==> src/rtl/blk_pix_fetch.sv <==
// Block index to pixel-address sweeper feeding the frame-buffer read port.
// Define BLK_PIX_FETCH_LAST_EN to add o_rd_last on the final pixel of a block.
`timescale 1ns/1ps
module blk_pix_fetch #(
   parameter int IMG_WIDTH  = 640,
   parameter int IMG_HEIGHT = 480,
   parameter int BLK_SIZE   = 32,
   parameter int COLUMNS    = IMG_WIDTH / BLK_SIZE,
   parameter int ROWS       = IMG_HEIGHT / BLK_SIZE,
   parameter int BADR_W     = $clog2(COLUMNS * ROWS),
   parameter int PADR_W     = $clog2(IMG_WIDTH * IMG_HEIGHT)
) (
   input  logic              clk,
   input  logic              rst_n,
   input  logic              i_blk_vld,
   input  logic [BADR_W-1:0] i_blk_adr,
   output logic              o_blk_rdy,
   input  logic              i_blk_eof,
   output logic              o_rd_vld,
   output logic [PADR_W-1:0] o_rd_adr,
   input  logic              i_rd_rdy,
`ifdef BLK_PIX_FETCH_LAST_EN
   output logic              o_rd_last,
`endif
   output logic              o_blk_done,
   output logic              o_frm_done,
   output logic              o_err
);

   localparam int PW = $clog2(BLK_SIZE);
   localparam logic [PW-1:0] PMAX = PW'(BLK_SIZE - 1);
   localparam logic [BADR_W:0] NBLK = (BADR_W + 1)'(COLUMNS * ROWS);
   localparam logic [PADR_W-1:0] ROW_STEP = PADR_W'(IMG_WIDTH);
   localparam logic [PADR_W-1:0] ROW_BLK = PADR_W'(BLK_SIZE * IMG_WIDTH);
   localparam logic [PADR_W-1:0] COL_BLK = PADR_W'(BLK_SIZE);

   typedef enum logic [1:0] {
      IDLE,
      DECODE,
      SWEEP,
      DONE
   } state_t;

   state_t            state;
   logic [BADR_W-1:0] adr_q;
   logic [PADR_W-1:0] base;
   logic [PW-1:0]     px;
   logic [PW-1:0]     py;
   logic              eof_pend;

   logic [BADR_W-1:0] brow;
   logic [BADR_W-1:0] bcol;
   logic [PADR_W-1:0] base_c;
   logic [PW-1:0]     npx;
   logic [PW-1:0]     npy;
   logic [PADR_W-1:0] nadr;
   logic              in_range;
   logic              hs;
   logic              px_wrap;
   logic              at_last;

   assign in_range = {1'b0, i_blk_adr} < NBLK;
   assign hs       = o_rd_vld & i_rd_rdy;
   assign px_wrap  = px == PMAX;
   assign at_last  = px_wrap & (py == PMAX);

   // Constant divisor; synthesises to a small fixed-ratio divider.
   always_comb begin
      brow   = adr_q / BADR_W'(COLUMNS);
      bcol   = adr_q % BADR_W'(COLUMNS);
      base_c = PADR_W'(brow) * ROW_BLK + PADR_W'(bcol) * COL_BLK;
   end

   always_comb begin
      npx  = px_wrap ? '0 : px + PW'(1);
      npy  = px_wrap ? py + PW'(1) : py;
      nadr = base + PADR_W'(npy) * ROW_STEP + PADR_W'(npx);
   end

   always_ff @(posedge clk) begin
      if (!rst_n) begin
         state      <= IDLE;
         adr_q      <= '0;
         base       <= '0;
         px         <= '0;
         py         <= '0;
         eof_pend   <= 1'b0;
         o_blk_rdy  <= 1'b1;
         o_rd_vld   <= 1'b0;
         o_rd_adr   <= '0;
         o_blk_done <= 1'b0;
         o_frm_done <= 1'b0;
         o_err      <= 1'b0;
`ifdef BLK_PIX_FETCH_LAST_EN
         o_rd_last  <= 1'b0;
`endif
      end else begin
         o_blk_done <= 1'b0;
         o_frm_done <= 1'b0;
         o_err      <= 1'b0;
         eof_pend   <= eof_pend | i_blk_eof;
         unique case (state)
            IDLE: begin
               if (i_blk_vld && in_range) begin
                  adr_q     <= i_blk_adr;
                  o_blk_rdy <= 1'b0;
                  state     <= DECODE;
               end else begin
                  o_err <= i_blk_vld;
                  // Nothing in flight: the frame ends right here.
                  if (eof_pend | i_blk_eof) begin
                     o_frm_done <= 1'b1;
                     eof_pend   <= 1'b0;
                  end
               end
            end
            DECODE: begin
               base     <= base_c;
               px       <= '0;
               py       <= '0;
               o_rd_vld <= 1'b1;
               o_rd_adr <= base_c;
`ifdef BLK_PIX_FETCH_LAST_EN
               o_rd_last <= PMAX == '0;
`endif
               state    <= SWEEP;
            end
            SWEEP: begin
               if (hs) begin
                  if (at_last) begin
                     o_rd_vld   <= 1'b0;
                     o_blk_done <= 1'b1;
                     o_frm_done <= eof_pend | i_blk_eof;
                     eof_pend   <= 1'b0;
`ifdef BLK_PIX_FETCH_LAST_EN
                     o_rd_last  <= 1'b0;
`endif
                     state      <= DONE;
                  end else begin
                     px       <= npx;
                     py       <= npy;
                     o_rd_adr <= nadr;
`ifdef BLK_PIX_FETCH_LAST_EN
                     o_rd_last <= (npx == PMAX) && (npy == PMAX);
`endif
                  end
               end
            end
            DONE: begin
               o_blk_rdy <= 1'b1;
               state     <= IDLE;
            end
            default: state <= IDLE;
         endcase
      end
   end

endmodule

==> config.mk <==
export PLATFORM = ihp-sg13g2
export DESIGN_NAME = blk_pix_fetch
export DESIGN_NICKNAME = d
export VERILOG_FILES = /design/src/rtl/blk_pix_fetch.sv
export SDC_FILE = /design/constraint.sdc
export NUM_CORES = 1
export LEC_CHECK = 0
export ABC_AREA = 0
export BUFFER_PORTS_ARGS = -buffer_cell sg13g2_buf_2
export CORE_ASPECT_RATIO = 0.7
export CORE_UTILIZATION = 58
export CTS_CLUSTER_DIAMETER = 120
export DETAILED_ROUTE_END_ITERATION = 8
export GPL_TIMING_DRIVEN = 0
export HOLD_SLACK_MARGIN = 0.02
export PLACE_DENSITY = 0.88
export SETUP_SLACK_MARGIN = 0.4
export SLEW_MARGIN = 40
export SYNTH_ARGS = -nofsm -noshare
export SYNTH_HDL_FRONTEND = slang
export SYNTH_SLANG_ARGS = --single-unit
export TNS_END_PERCENT = 5
==> constraint.sdc <==
create_clock -name clk -period 2.1 [get_ports clk]
set_input_delay 0.21 -clock clk [delete_from_list [all_inputs] [get_ports clk]]
set_output_delay 0.21 -clock clk [all_outputs]
set_load 0.02 [all_outputs]
==> flow_summary.yaml, run 1 <==
run_status:
  status: "finished, violations left"
  failed_checks: "negative setup slack"
power:
  pwr-share-seq_pct: 63.9
  powerDensity_mw_per_mm2: 247
  leakagePower_nw: 213
  internal_power_w: 0.00175
  ir_worst_vdd_mv: 4.10
  clockPowerShare_pct: 19.1
  p_switching_w: 0.000484
  p_sw_share_pct: 21.7
  p_comb_share_pct: 17.0
layout:
  fin_area_mm2: 0.00904
  area.growth.synth_to_final_pct: 29.9
  nNetsFinal: 683
  antenna_cells: 0
  layout-drive-gt1-share_pct: 24.6
drt:
  route.vias.total: 4469
  drtAntennaViolNets: 0
  first_iter_violations: 380
  first_pass_iters: 5
  wl_per_cell_um: 27.5
  drc: 0
  wirelength_um: 18500
  viasPerCell: 6.63
global_routing:
  grt_start_max_net_pins: 9
  antenna_found_initial: 0
  grtUsagemetal2_pct: 26.3
  grt_pass1_vias: 4071
  overflow: 0
  grt_use_total_pct: 10.8
  grt_busiest_layer: "Metal2"
  grt_first_pass_wirelength_um: 26000
  grtUsagemetal4_pct: 1.23
  metal3_usage_pct: 16.9
sta:
  timing.fmax_ghz: 0.474
  slew_headroom_pct: 88.5
  drv_fanout: 0
  fin_skew_ns: 0.0135
  finalCriticalPeriod_ns: 2.11
  fin_crit_sh_pct: 101
  finalHoldViolations: 0
  finalSetupViolations: 2
  rsz0062_at_grt: "yes"
  slew_viol_final: 0
  setup_ws_ns: -0.0107
  worst_pin_slew_ns: 0.289
  whs_ns: 0.127
floorplan:
  taps: 0
  io_pins: 38
  row_count: 23
  core_area_mm2: 0.0114
  die_area_mm2: 0.0210
  start_util_pct: 61.3
  die_w_um: 166
  die_h_um: 127
yosys:
  synth_cell_type_count: 37
  synth_cells: 508
  seq_area_frac_synth_pct: 37.3
  yosys.area_share.simple_pct: 28.7
  synth_seq_cells: 53
  yosysTopAreaCell: "dfrbpq_1"
  yosysMostFrequentCell: "a21oi_1"
  synthTopCellsByArea: "dfrbpq_1, a21oi_1, o21ai_1, nand2_1, nor2_1"
  synth_xor_area_share_pct: 4.59
  syn_area_per_cell_um2: 13.7
  synth.top_cell.area_share_pct: 37.3
  synth_comb_area_leader: "simple AND/OR/NAND/NOR gates"
  synth-compound-area-share_pct: 18.5
  synth_common_cells: "a21oi_1, nand2_1, dfrbpq_1"
  netlist_area_mm2: 0.00696
  synth.area.mux_share_pct: 2.61
  yosys_warnings: 1
  ys.flop_type: "dfrbpq_1"
worst_hold_path:
  hold_class: "primary input to register"
worst_setup_path:
  crit_start: "o_rd_adr[1]$_SDFFE_PN0P_"
  critPathRequiredTime_ns: 2.19
  worstReg2RegStart: "o_rd_adr[1]$_SDFFE_PN0P_"
  reg2reg_depth: 12
  cp.arrival_ns: 2.20
  start_kind: "register"
  setup.worst_path.class: "register to register"
  reg2reg_slack_ns: -0.01
  rr_endpoint: "o_rd_adr[15]$_SDFFE_PN0P_"
  cp-end-kind: "register"
  crit_fanout: 7
  crit_path_end: "o_rd_adr[15]$_SDFFE_PN0P_"
place:
  gp_congestion: 0.543
  placed_cell_area_mm2: 0.00787
  io_buffers: 36
  dpl.hpwl_um: 12400
clock_network:
  root_buffer: "buf_4"
  clkSinkCount: 53
  clk_latency_ns: 0.25
  cts_tree: "done"
  cts_made_buffers: 9
  h-tree-depth: 3
  cts.path.max_buffers: 2
  holdBufCountCts: 0
  clkTransAtPathRegs_ns: 0.05
job:
  cap_viol_max_count: 0
-- how the worst min path moves through the flow --
| stage | from | endpoint | cells past startpoint |
|---|---|---|---|
| 2_1_floorplan | base[5]$_SDFFE_PN0P_ | base[5]$_SDFFE_PN0P_ | 2 |
| 3_3_place_gp | o_rd_adr[13]$_SDFFE_PN0P_ | o_rd_adr[13]$_SDFFE_PN0P_ | 2 |
| 3_5_place_dp | o_rd_adr[13]$_SDFFE_PN0P_ | o_rd_adr[13]$_SDFFE_PN0P_ | 2 |
| 4_1_cts | i_blk_vld | o_err$_SDFF_PP0_ | 2 |
| 5_1_grt | i_blk_vld | o_err$_SDFF_PP0_ | 2 |
| 6_report | i_blk_vld | o_err$_SDFF_PP0_ | 2 |
-- routing by layer --
layer / wire (um) / up-vias
Metal5: 51 / -
Metal1: - / 2057
Metal2: 8450 / 2032
Metal3: 8010 / 370
Metal4: 2040 / 10
-- cells by family (layout without fill, tap and decap cells) --
kind of cell	after synthesis	count (layout)
AOI/OAI and AO/OA	133	133
xor gates and xnor gates	22	22
buffers and inverters	64	178
DFF	53	53
muxes	10	10
other	1	53
and+or+nand+nor	225	225
-- worst max-delay path, cell delays in order, from the launching register on --
cell	delay, ns
dfrbpq_2	0.24
nand4_1	0.19
buf_4	0.15
nor3_2	0.14
or4_1	0.17
nand3_1	0.14
a221oi_1	0.25
nor2_2	0.08
buf_2	0.10
a21oi_2	0.11
nor3_1	0.08
xnor2_1	0.12
a221oi_1	0.19
-- power groups by stage --
stage | Clock, W | Sequential (W) | Combinational (W)
after floorplan | 0 | 0.00145 | 0.000205
after global placement | 0 | 0.00144 | 0.000277
after detailed placement | 0 | 0.00144 | 0.000301
after CTS | 0.000427 | 0.00142 | 0.000309
after global routing | 0.000472 | 0.00143 | 0.000408
final | 0.000427 | 0.00143 | 0.000379
-- repair_timing --
action	CTS	global route
hold endpoints to repair	0	0
setup buffers	29	6
gates resized for setup	24	100
pin swaps	22	68
endpoints found under the setup margin	32	32
-- flip-flops by register name, summed over array words and instances, names as in the netlist --
register and count:
o_blk_done 1, o_blk_rdy 1, o_frm_done 1, o_rd_vld 1
py 5, base 12, state 2, o_rd_adr 19
adr_q 9, eof_pend 1, o_err 1
-- cell usage in the layout, fill, tap and decap left out, types with 14 or more instances in the layout --
master / instances
nor3_2: 14
buf_4: 16
nand3_1: 14
nor3_1: 19
nand2_1: 49
buf_8: 19
buf_2: 51
dfrbpq_1: 45
tiehi: 53
a21oi_1: 44
nor2_1: 38
a21oi_2: 21
o21ai_1: 47
xnor2_1: 18
buf_1: 62
inv_1: 24
-- through the flow --
| step | utilization (%) | power (W) | TNS, ns | instances | worst slack [ns] |
|---|---|---|---|---|---|
| after floorplan | - | 0.00165 | 0 | 560 | 0.261 |
| after global placement | 67.6 | 0.00172 | 0 | 596 | 0.118 |
| after detailed placement | 69.3 | 0.00175 | -0.177 | 623 | -0.0464 |
| after CTS | 73.6 | 0.00216 | 0 | 668 | 0.191 |
| after global routing | 79.6 | 0.00231 | -0.319 | 674 | -0.104 |
| final | 79.6 | 0.00223 | -0.0113 | 674 | -0.0107 |
-- cell type report --
class	count	area, um^2
Buffer	42	584
Clock buffer	13	160
Clock inverter	3	16.3
Fill cell	459	2320
Inverter	22	122
Multi-Input combinational cell	390	4080
Sequential cell	53	2610
Tie cell	53	385
Timing Repair Buffer	98	1080
(Power assumes the default switching activity.)
==> inputs of run 2 (changes only) <==
--- a/config.mk
+++ b/config.mk
@@ -13,7 +13,7 @@
 export DETAILED_ROUTE_END_ITERATION = 8
 export GPL_TIMING_DRIVEN = 0
 export HOLD_SLACK_MARGIN = 0.02
-export PLACE_DENSITY = 0.88
+export PLACE_DENSITY = 0.79
 export SETUP_SLACK_MARGIN = 0.4
 export SLEW_MARGIN = 40
 export SYNTH_ARGS = -nofsm -noshare
==> run 2 against run 1 <==
The flow still finishes with violations (negative setup slack); worst setup slack improved by 0.0015 ns; clock power fell by 1%; final cell count rose by 1.2%; critical path depth rose by 3; hold slack improved by 0.016 ns; global-route usage fell by 0.45 points; first-iteration DRC count fell by 1.1%; die area did not move; sequential share of layout area rose by 1.1 points; flip-flop and latch count did not move; fmax barely moved; critical path type unchanged; largest power group unchanged.
==> flow_summary.yaml, run 2 (synthesis gave the netlist of run 1 again) <==
place:
  io_buffers: 36
  gp_congestion: 0.537
  dp.cells: 623
  placed_cell_area_mm2: 0.00787
  dpl.hpwl_um: 12100
sta:
  drv_fanout: 0
  worst_pin_slew_ns: 0.260
  timing.fmax_ghz: 0.474
  slew_viol_final: 0
  finalCriticalPeriod_ns: 2.11
  rsz0062_at_grt: "yes"
  finalHoldViolations: 0
  fin_crit_sh_pct: 100
  slew_headroom_pct: 89.6
  finalSetupViolations: 1
  setup_ws_ns: -0.00917
  fin_skew_ns: 0.0146
clock_network:
  clkTransAtPathRegs_ns: 0.06
  clk_latency_ns: 0.24
  root_buffer: "buf_4"
  clkSinkCount: 53
  h-tree-depth: 3
  cts_tree: "done"
  cts.path.max_buffers: 2
  holdBufCountCts: 0
  cts_made_buffers: 9
worst_setup_path:
  cp.arrival_ns: 2.20
  critPathRequiredTime_ns: 2.19
  cp-end-kind: "register"
  setup.worst_path.class: "register to register"
  start_kind: "register"
  crit_fanout: 8
drt:
  wirelength_um: 16400
  drc: 0
  first_iter_violations: 376
  wl_per_cell_um: 24.0
  viasPerCell: 6.15
  route.vias.total: 4195
  drtAntennaViolNets: 0
  first_pass_iters: 5
power:
  powerDensity_mw_per_mm2: 251
  ir_worst_vdd_mv: 3.16
  p_total_w: 0.00218
  leakagePower_nw: 219
layout:
  final_cell_mix: "buf_1, a21oi_1, nand2_1"
  num-fill-cells: 514
  largest_reg_flops: 19
  fin_area_mm2: 0.00867
  largest_register: "o_rd_adr"
  antenna_cells: 0
  final_core_util_pct: 76.4
  layout-drive-gt1-share_pct: 16.7
  top_regs: "o_rd_adr x19, base x12, adr_q x9"
  nNetsFinal: 691
  area.growth.synth_to_final_pct: 24.7
  layoutNonFillerInstCount: 682
  final_common_cell: "buf_1"
global_routing:
  grt_start_max_net_pins: 9
  overflow: 0
  antenna_found_initial: 0
  grt_use_total_pct: 10.3
  grt_pass1_vias: 3988
  grt_first_pass_wirelength_um: 25200
job:
  cap_viol_max_count: 0
floorplan:
  io_pins: 38
  die_area_mm2: 0.0210
  taps: 0
  core_area_mm2: 0.0114
  start_util_pct: 61.3
  row_count: 23
  die_h_um: 127
  die_w_um: 166
run_status:
  failed_checks: "negative setup slack"
  status: "finished, violations left"
worst_hold_path:
  hold_class: "primary input to register"
run 2: changes by cell type in the layout (fill, tap and decap cells not counted), sizes merged:
cell / previous run / this run
buf: 153 / 161
run 2: cell type report:
type | instances | area (um^2) | area share (%)
Multi-Input combinational cell | 390 | 3870 | 44.6
Sequential cell | 53 | 2600 | 30.0
Timing Repair Buffer | 106 | 1000 | 11.6
Buffer | 42 | 513 | 5.92
Tie cell | 53 | 385 | 4.43
Clock buffer | 13 | 160 | 1.84
Inverter | 22 | 122 | 1.40
Clock inverter | 3 | 16.3 | 0.188
run 2: layer usage:
layer | vias up | global-route usage [%] | routed length, um
Metal4 | 2 | 0.492 | 1220
Metal5 | - | 0 | 5
Metal2 | 1894 | 24.1 | 7390
Metal1 | 2074 | - | -
Metal3 | 225 | 17.6 | 7770
run 2: worst paths after layout:
path,startpoint,to,slack [ns],cells past startpoint
setup / recovery,o_rd_adr[4]$_SDFFE_PN0P_,o_rd_adr[16]$_SDFFE_PN0P_,-0.009,15
hold / removal,i_blk_vld,o_err$_SDFF_PP0_,0.14,2
setup reg to reg,o_rd_adr[4]$_SDFFE_PN0P_,o_rd_adr[16]$_SDFFE_PN0P_,-0.009,15
hold reg to reg,o_rd_adr[10]$_SDFFE_PN0P_,o_rd_adr[10]$_SDFFE_PN0P_,0.30,2
run 2: worst max-delay path: stages, from the launching register on:
cell and delay (ns):
dfrbpq_2 0.21, buf_8 0.07, buf_4 0.10, nand2_2 0.09, nor3_2 0.12, buf_2 0.13
a21oi_1 0.07, a22oi_1 0.09, buf_2 0.11, inv_1 0.04, o21ai_1 0.17, a22oi_1 0.18
buf_1 0.12, nor4_2 0.15, xnor2_1 0.11, a221oi_1 0.18
run 2: metrics by stage:
| stage | TNS (ns) | setup slack [ns] | hold WS, ns |
|---|---|---|---|
| 2_1_floorplan | 0 | 0.261 | 0.278 |
| 3_3_place_gp | 0 | 0.0789 | 0.288 |
| 3_5_place_dp | -0.317 | -0.0906 | 0.287 |
| 4_1_cts | 0 | 0.188 | 0.134 |
| 5_1_grt | -0.244 | -0.0914 | 0.124 |
| 6_report | -0.00917 | -0.00917 | 0.144 |
run 2: timing repair:
| item | CTS | global route |
|---|---|---|
| pin swaps | 19 | 31 |
| setup buffers | 34 | 9 |
| gates resized for setup | 22 | 34 |
| endpoints found under the setup margin | 33 | 32 |
| cloned | 0 | 0 |
run 2: power by group:
group	switching, W	internal (W)	total [W]
Sequential	0.0000160	0.00141	0.00142
Clock	0.000238	0.000184	0.000422
Combinational	0.000201	0.000133	0.000333
==> inputs of run 3 (changes only) <==
==> constraint.sdc (replaced) <==
create_clock -name clk -period 2.33 [get_ports clk]
set_input_delay 0.233 -clock clk [delete_from_list [all_inputs] [get_ports clk]]
set_output_delay 0.233 -clock clk [all_outputs]
set_load 0.02 [all_outputs]
==> run 3 against run 2 <==
The run now ends clean; critical path depth decreased by 1; final cell count shrank 0.59%; flip-flop and latch count stayed put; via count down 2.6%; total power fell by 12%; clock power shrank 17%; clock-buffer cell count shrank 4; design area decreased by 3.1%; clock skew down 0.011 ns; worst setup slack improved by 0.24 ns.
==> flow_summary.yaml, run 3 (synthesis gave the netlist of run 1 again) <==
run_status:
  status: "completed"
layout:
  antenna_cells: 0
  area.growth.synth_to_final_pct: 20.8
  final_common_cell: "buf_1"
  layout-drive-gt1-share_pct: 13.7
  fin_area_mm2: 0.00840
  nNetsFinal: 691
  final_cell_mix: "buf_1, a21oi_1, nand2_1"
  num-fill-cells: 542
  largest_register: "o_rd_adr"
  largest_reg_flops: 19
  multi_input_area_mm2: 0.00383
  top_regs: "o_rd_adr x19, base x12, adr_q x9"
  final-seq-area_mm2: 0.00260
power:
  leakagePower_nw: 228
  ir_worst_vdd_mv: 5.87
  powerDensity_mw_per_mm2: 228
worst_setup_path:
  reg2reg_slack_ns: 0.23
  cp-end-kind: "register"
  cp.arrival_ns: 2.20
  critPathRequiredTime_ns: 2.43
  crit_fanout: 4
  rr_endpoint: "o_rd_adr[18]$_SDFFE_PN0P_"
  start_kind: "register"
  setup.worst_path.class: "register to register"
  reg2reg_depth: 14
  worstReg2RegStart: "o_rd_adr[0]$_SDFFE_PN0P_"
sta:
  finalHoldViolations: 0
  rsz0062_at_grt: "yes"
  timing.fmax_ghz: 0.476
  slew_viol_final: 0
  fin_skew_ns: 0.00390
  slew_headroom_pct: 89.2
  finalSetupViolations: 0
  whs_ns: 0.165
  fin_crit_sh_pct: 90.2
  setup_ws_ns: 0.229
  worst_pin_slew_ns: 0.272
  setup_tns_ns: 0
  finalCriticalPeriod_ns: 2.10
  drv_fanout: 0
clock_network:
  cts_made_buffers: 9
  h-tree-depth: 3
  holdBufCountCts: 0
  clkTransAtPathRegs_ns: 0.05
  cts_tree: "done"
  clkSinkCount: 53
  clk_latency_ns: 0.23
  root_buffer: "buf_4"
  cts.path.max_buffers: 2
worst_hold_path:
  whs_endpoint: "o_err$_SDFF_PP0_"
  worstHoldPathCells: 2
  hold_class: "primary input to register"
  min-delay-start: "i_blk_vld"
drt:
  route.vias.total: 4085
  first_iter_violations: 266
  wl_per_cell_um: 23.3
  drc: 0
  drtAntennaViolNets: 0
  viasPerCell: 6.03
  wirelength_um: 15800
  first_pass_iters: 5
floorplan:
  io_pins: 38
  die_area_mm2: 0.0210
  die_w_um: 166
  taps: 0
  start_util_pct: 61.3
  core_area_mm2: 0.0114
  row_count: 23
  die_h_um: 127
global_routing:
  grt_first_pass_wirelength_um: 25100
  antenna_found_initial: 0
  overflow: 0
  grt_pass1_vias: 3969
  grt_use_total_pct: 10.3
  grt_start_max_net_pins: 9
job:
  cap_viol_max_count: 0
place:
  dpl.hpwl_um: 12000
  io_buffers: 36
  pre_cts_ws_ns: 0.181
  placed_cell_area_mm2: 0.00786
  gp_congestion: 0.520
[run 3: worst max path at each step]
stage,startpoint,to,slack [ns]
CTS,o_rd_adr[0]$_SDFFE_PN0P_,o_rd_adr[18]$_SDFFE_PN0P_,0.40
finish,o_rd_adr[0]$_SDFFE_PN0P_,o_rd_adr[18]$_SDFFE_PN0P_,0.23
global route,o_rd_adr[0]$_SDFFE_PN0P_,o_rd_adr[18]$_SDFFE_PN0P_,0.08
floorplan,o_rd_adr[0]$_SDFFE_PN0P_,o_rd_adr[18]$_SDFFE_PN0P_,0.41
global placement,o_rd_adr[0]$_SDFFE_PN0P_,o_rd_adr[18]$_SDFFE_PN0P_,0.31
detailed placement,o_rd_adr[4]$_SDFFE_PN0P_,o_rd_adr[18]$_SDFFE_PN0P_,0.18
[run 3: critical path, stage by stage, from the launching register on]
cell	delay (ns)
dfrbpq_2	0.20
buf_8	0.07
nand4_1	0.10
buf_4	0.11
nor3_2	0.16
buf_2	0.13
a21oi_2	0.06
a22oi_1	0.09
buf_2	0.11
inv_2	0.03
o21ai_1	0.17
a22oi_1	0.20
nor4_2	0.27
a21oi_2	0.12
nor4_2	0.13
[run 3: per-stage QoR]
stage          total power (W)  utilization [%]  std cells
2_1_floorplan          0.00149                -        560
3_3_place_gp           0.00155             67.5        596
3_5_place_dp           0.00157             69.2        623
4_1_cts                0.00192             73.3        669
5_1_grt                0.00198             74.0        678
6_report               0.00192             74.0        678
[run 3: where the power goes]
| part | switching (W) | internal [W] | total [W] |
|---|---|---|---|
| clock | 0.000205 | 0.000147 | 0.000352 |
| sequential | 0.0000141 | 0.00127 | 0.00128 |
| combinational | 0.000175 | 0.000109 | 0.000285 |
| total | 0.000395 | 0.00152 | 0.00192 |
[run 3: repair_timing]
item / CTS / global route
setup buffers: 34 / 9
resized for setup: 16 / 5
pin swaps: 18 / 10
setup endpoints to repair: 28 / 28
[run 3: final cells by class]
cell class / instances / share of cell area (%)
Tie cell: 53 / 4.58
Sequential cell: 53 / 31.0
Timing Repair Buffer: 106 / 10.4
Buffer: 42 / 5.27
Clock inverter: 3 / 0.194
Clock buffer: 9 / 1.55
Inverter: 22 / 1.47
Multi-Input combinational cell: 390 / 45.6
[run 3: per-layer routing]
layer   up-vias  GRT usage, %  routed length [um]  part of all wire (%)
Metal5        -             0                  34                  0.22
Metal3      197          17.6                7570                    48
Metal1     2067             -                   -                     -
Metal2     1811          24.4                7140                    45
Metal4       10         0.201                1060                   6.7
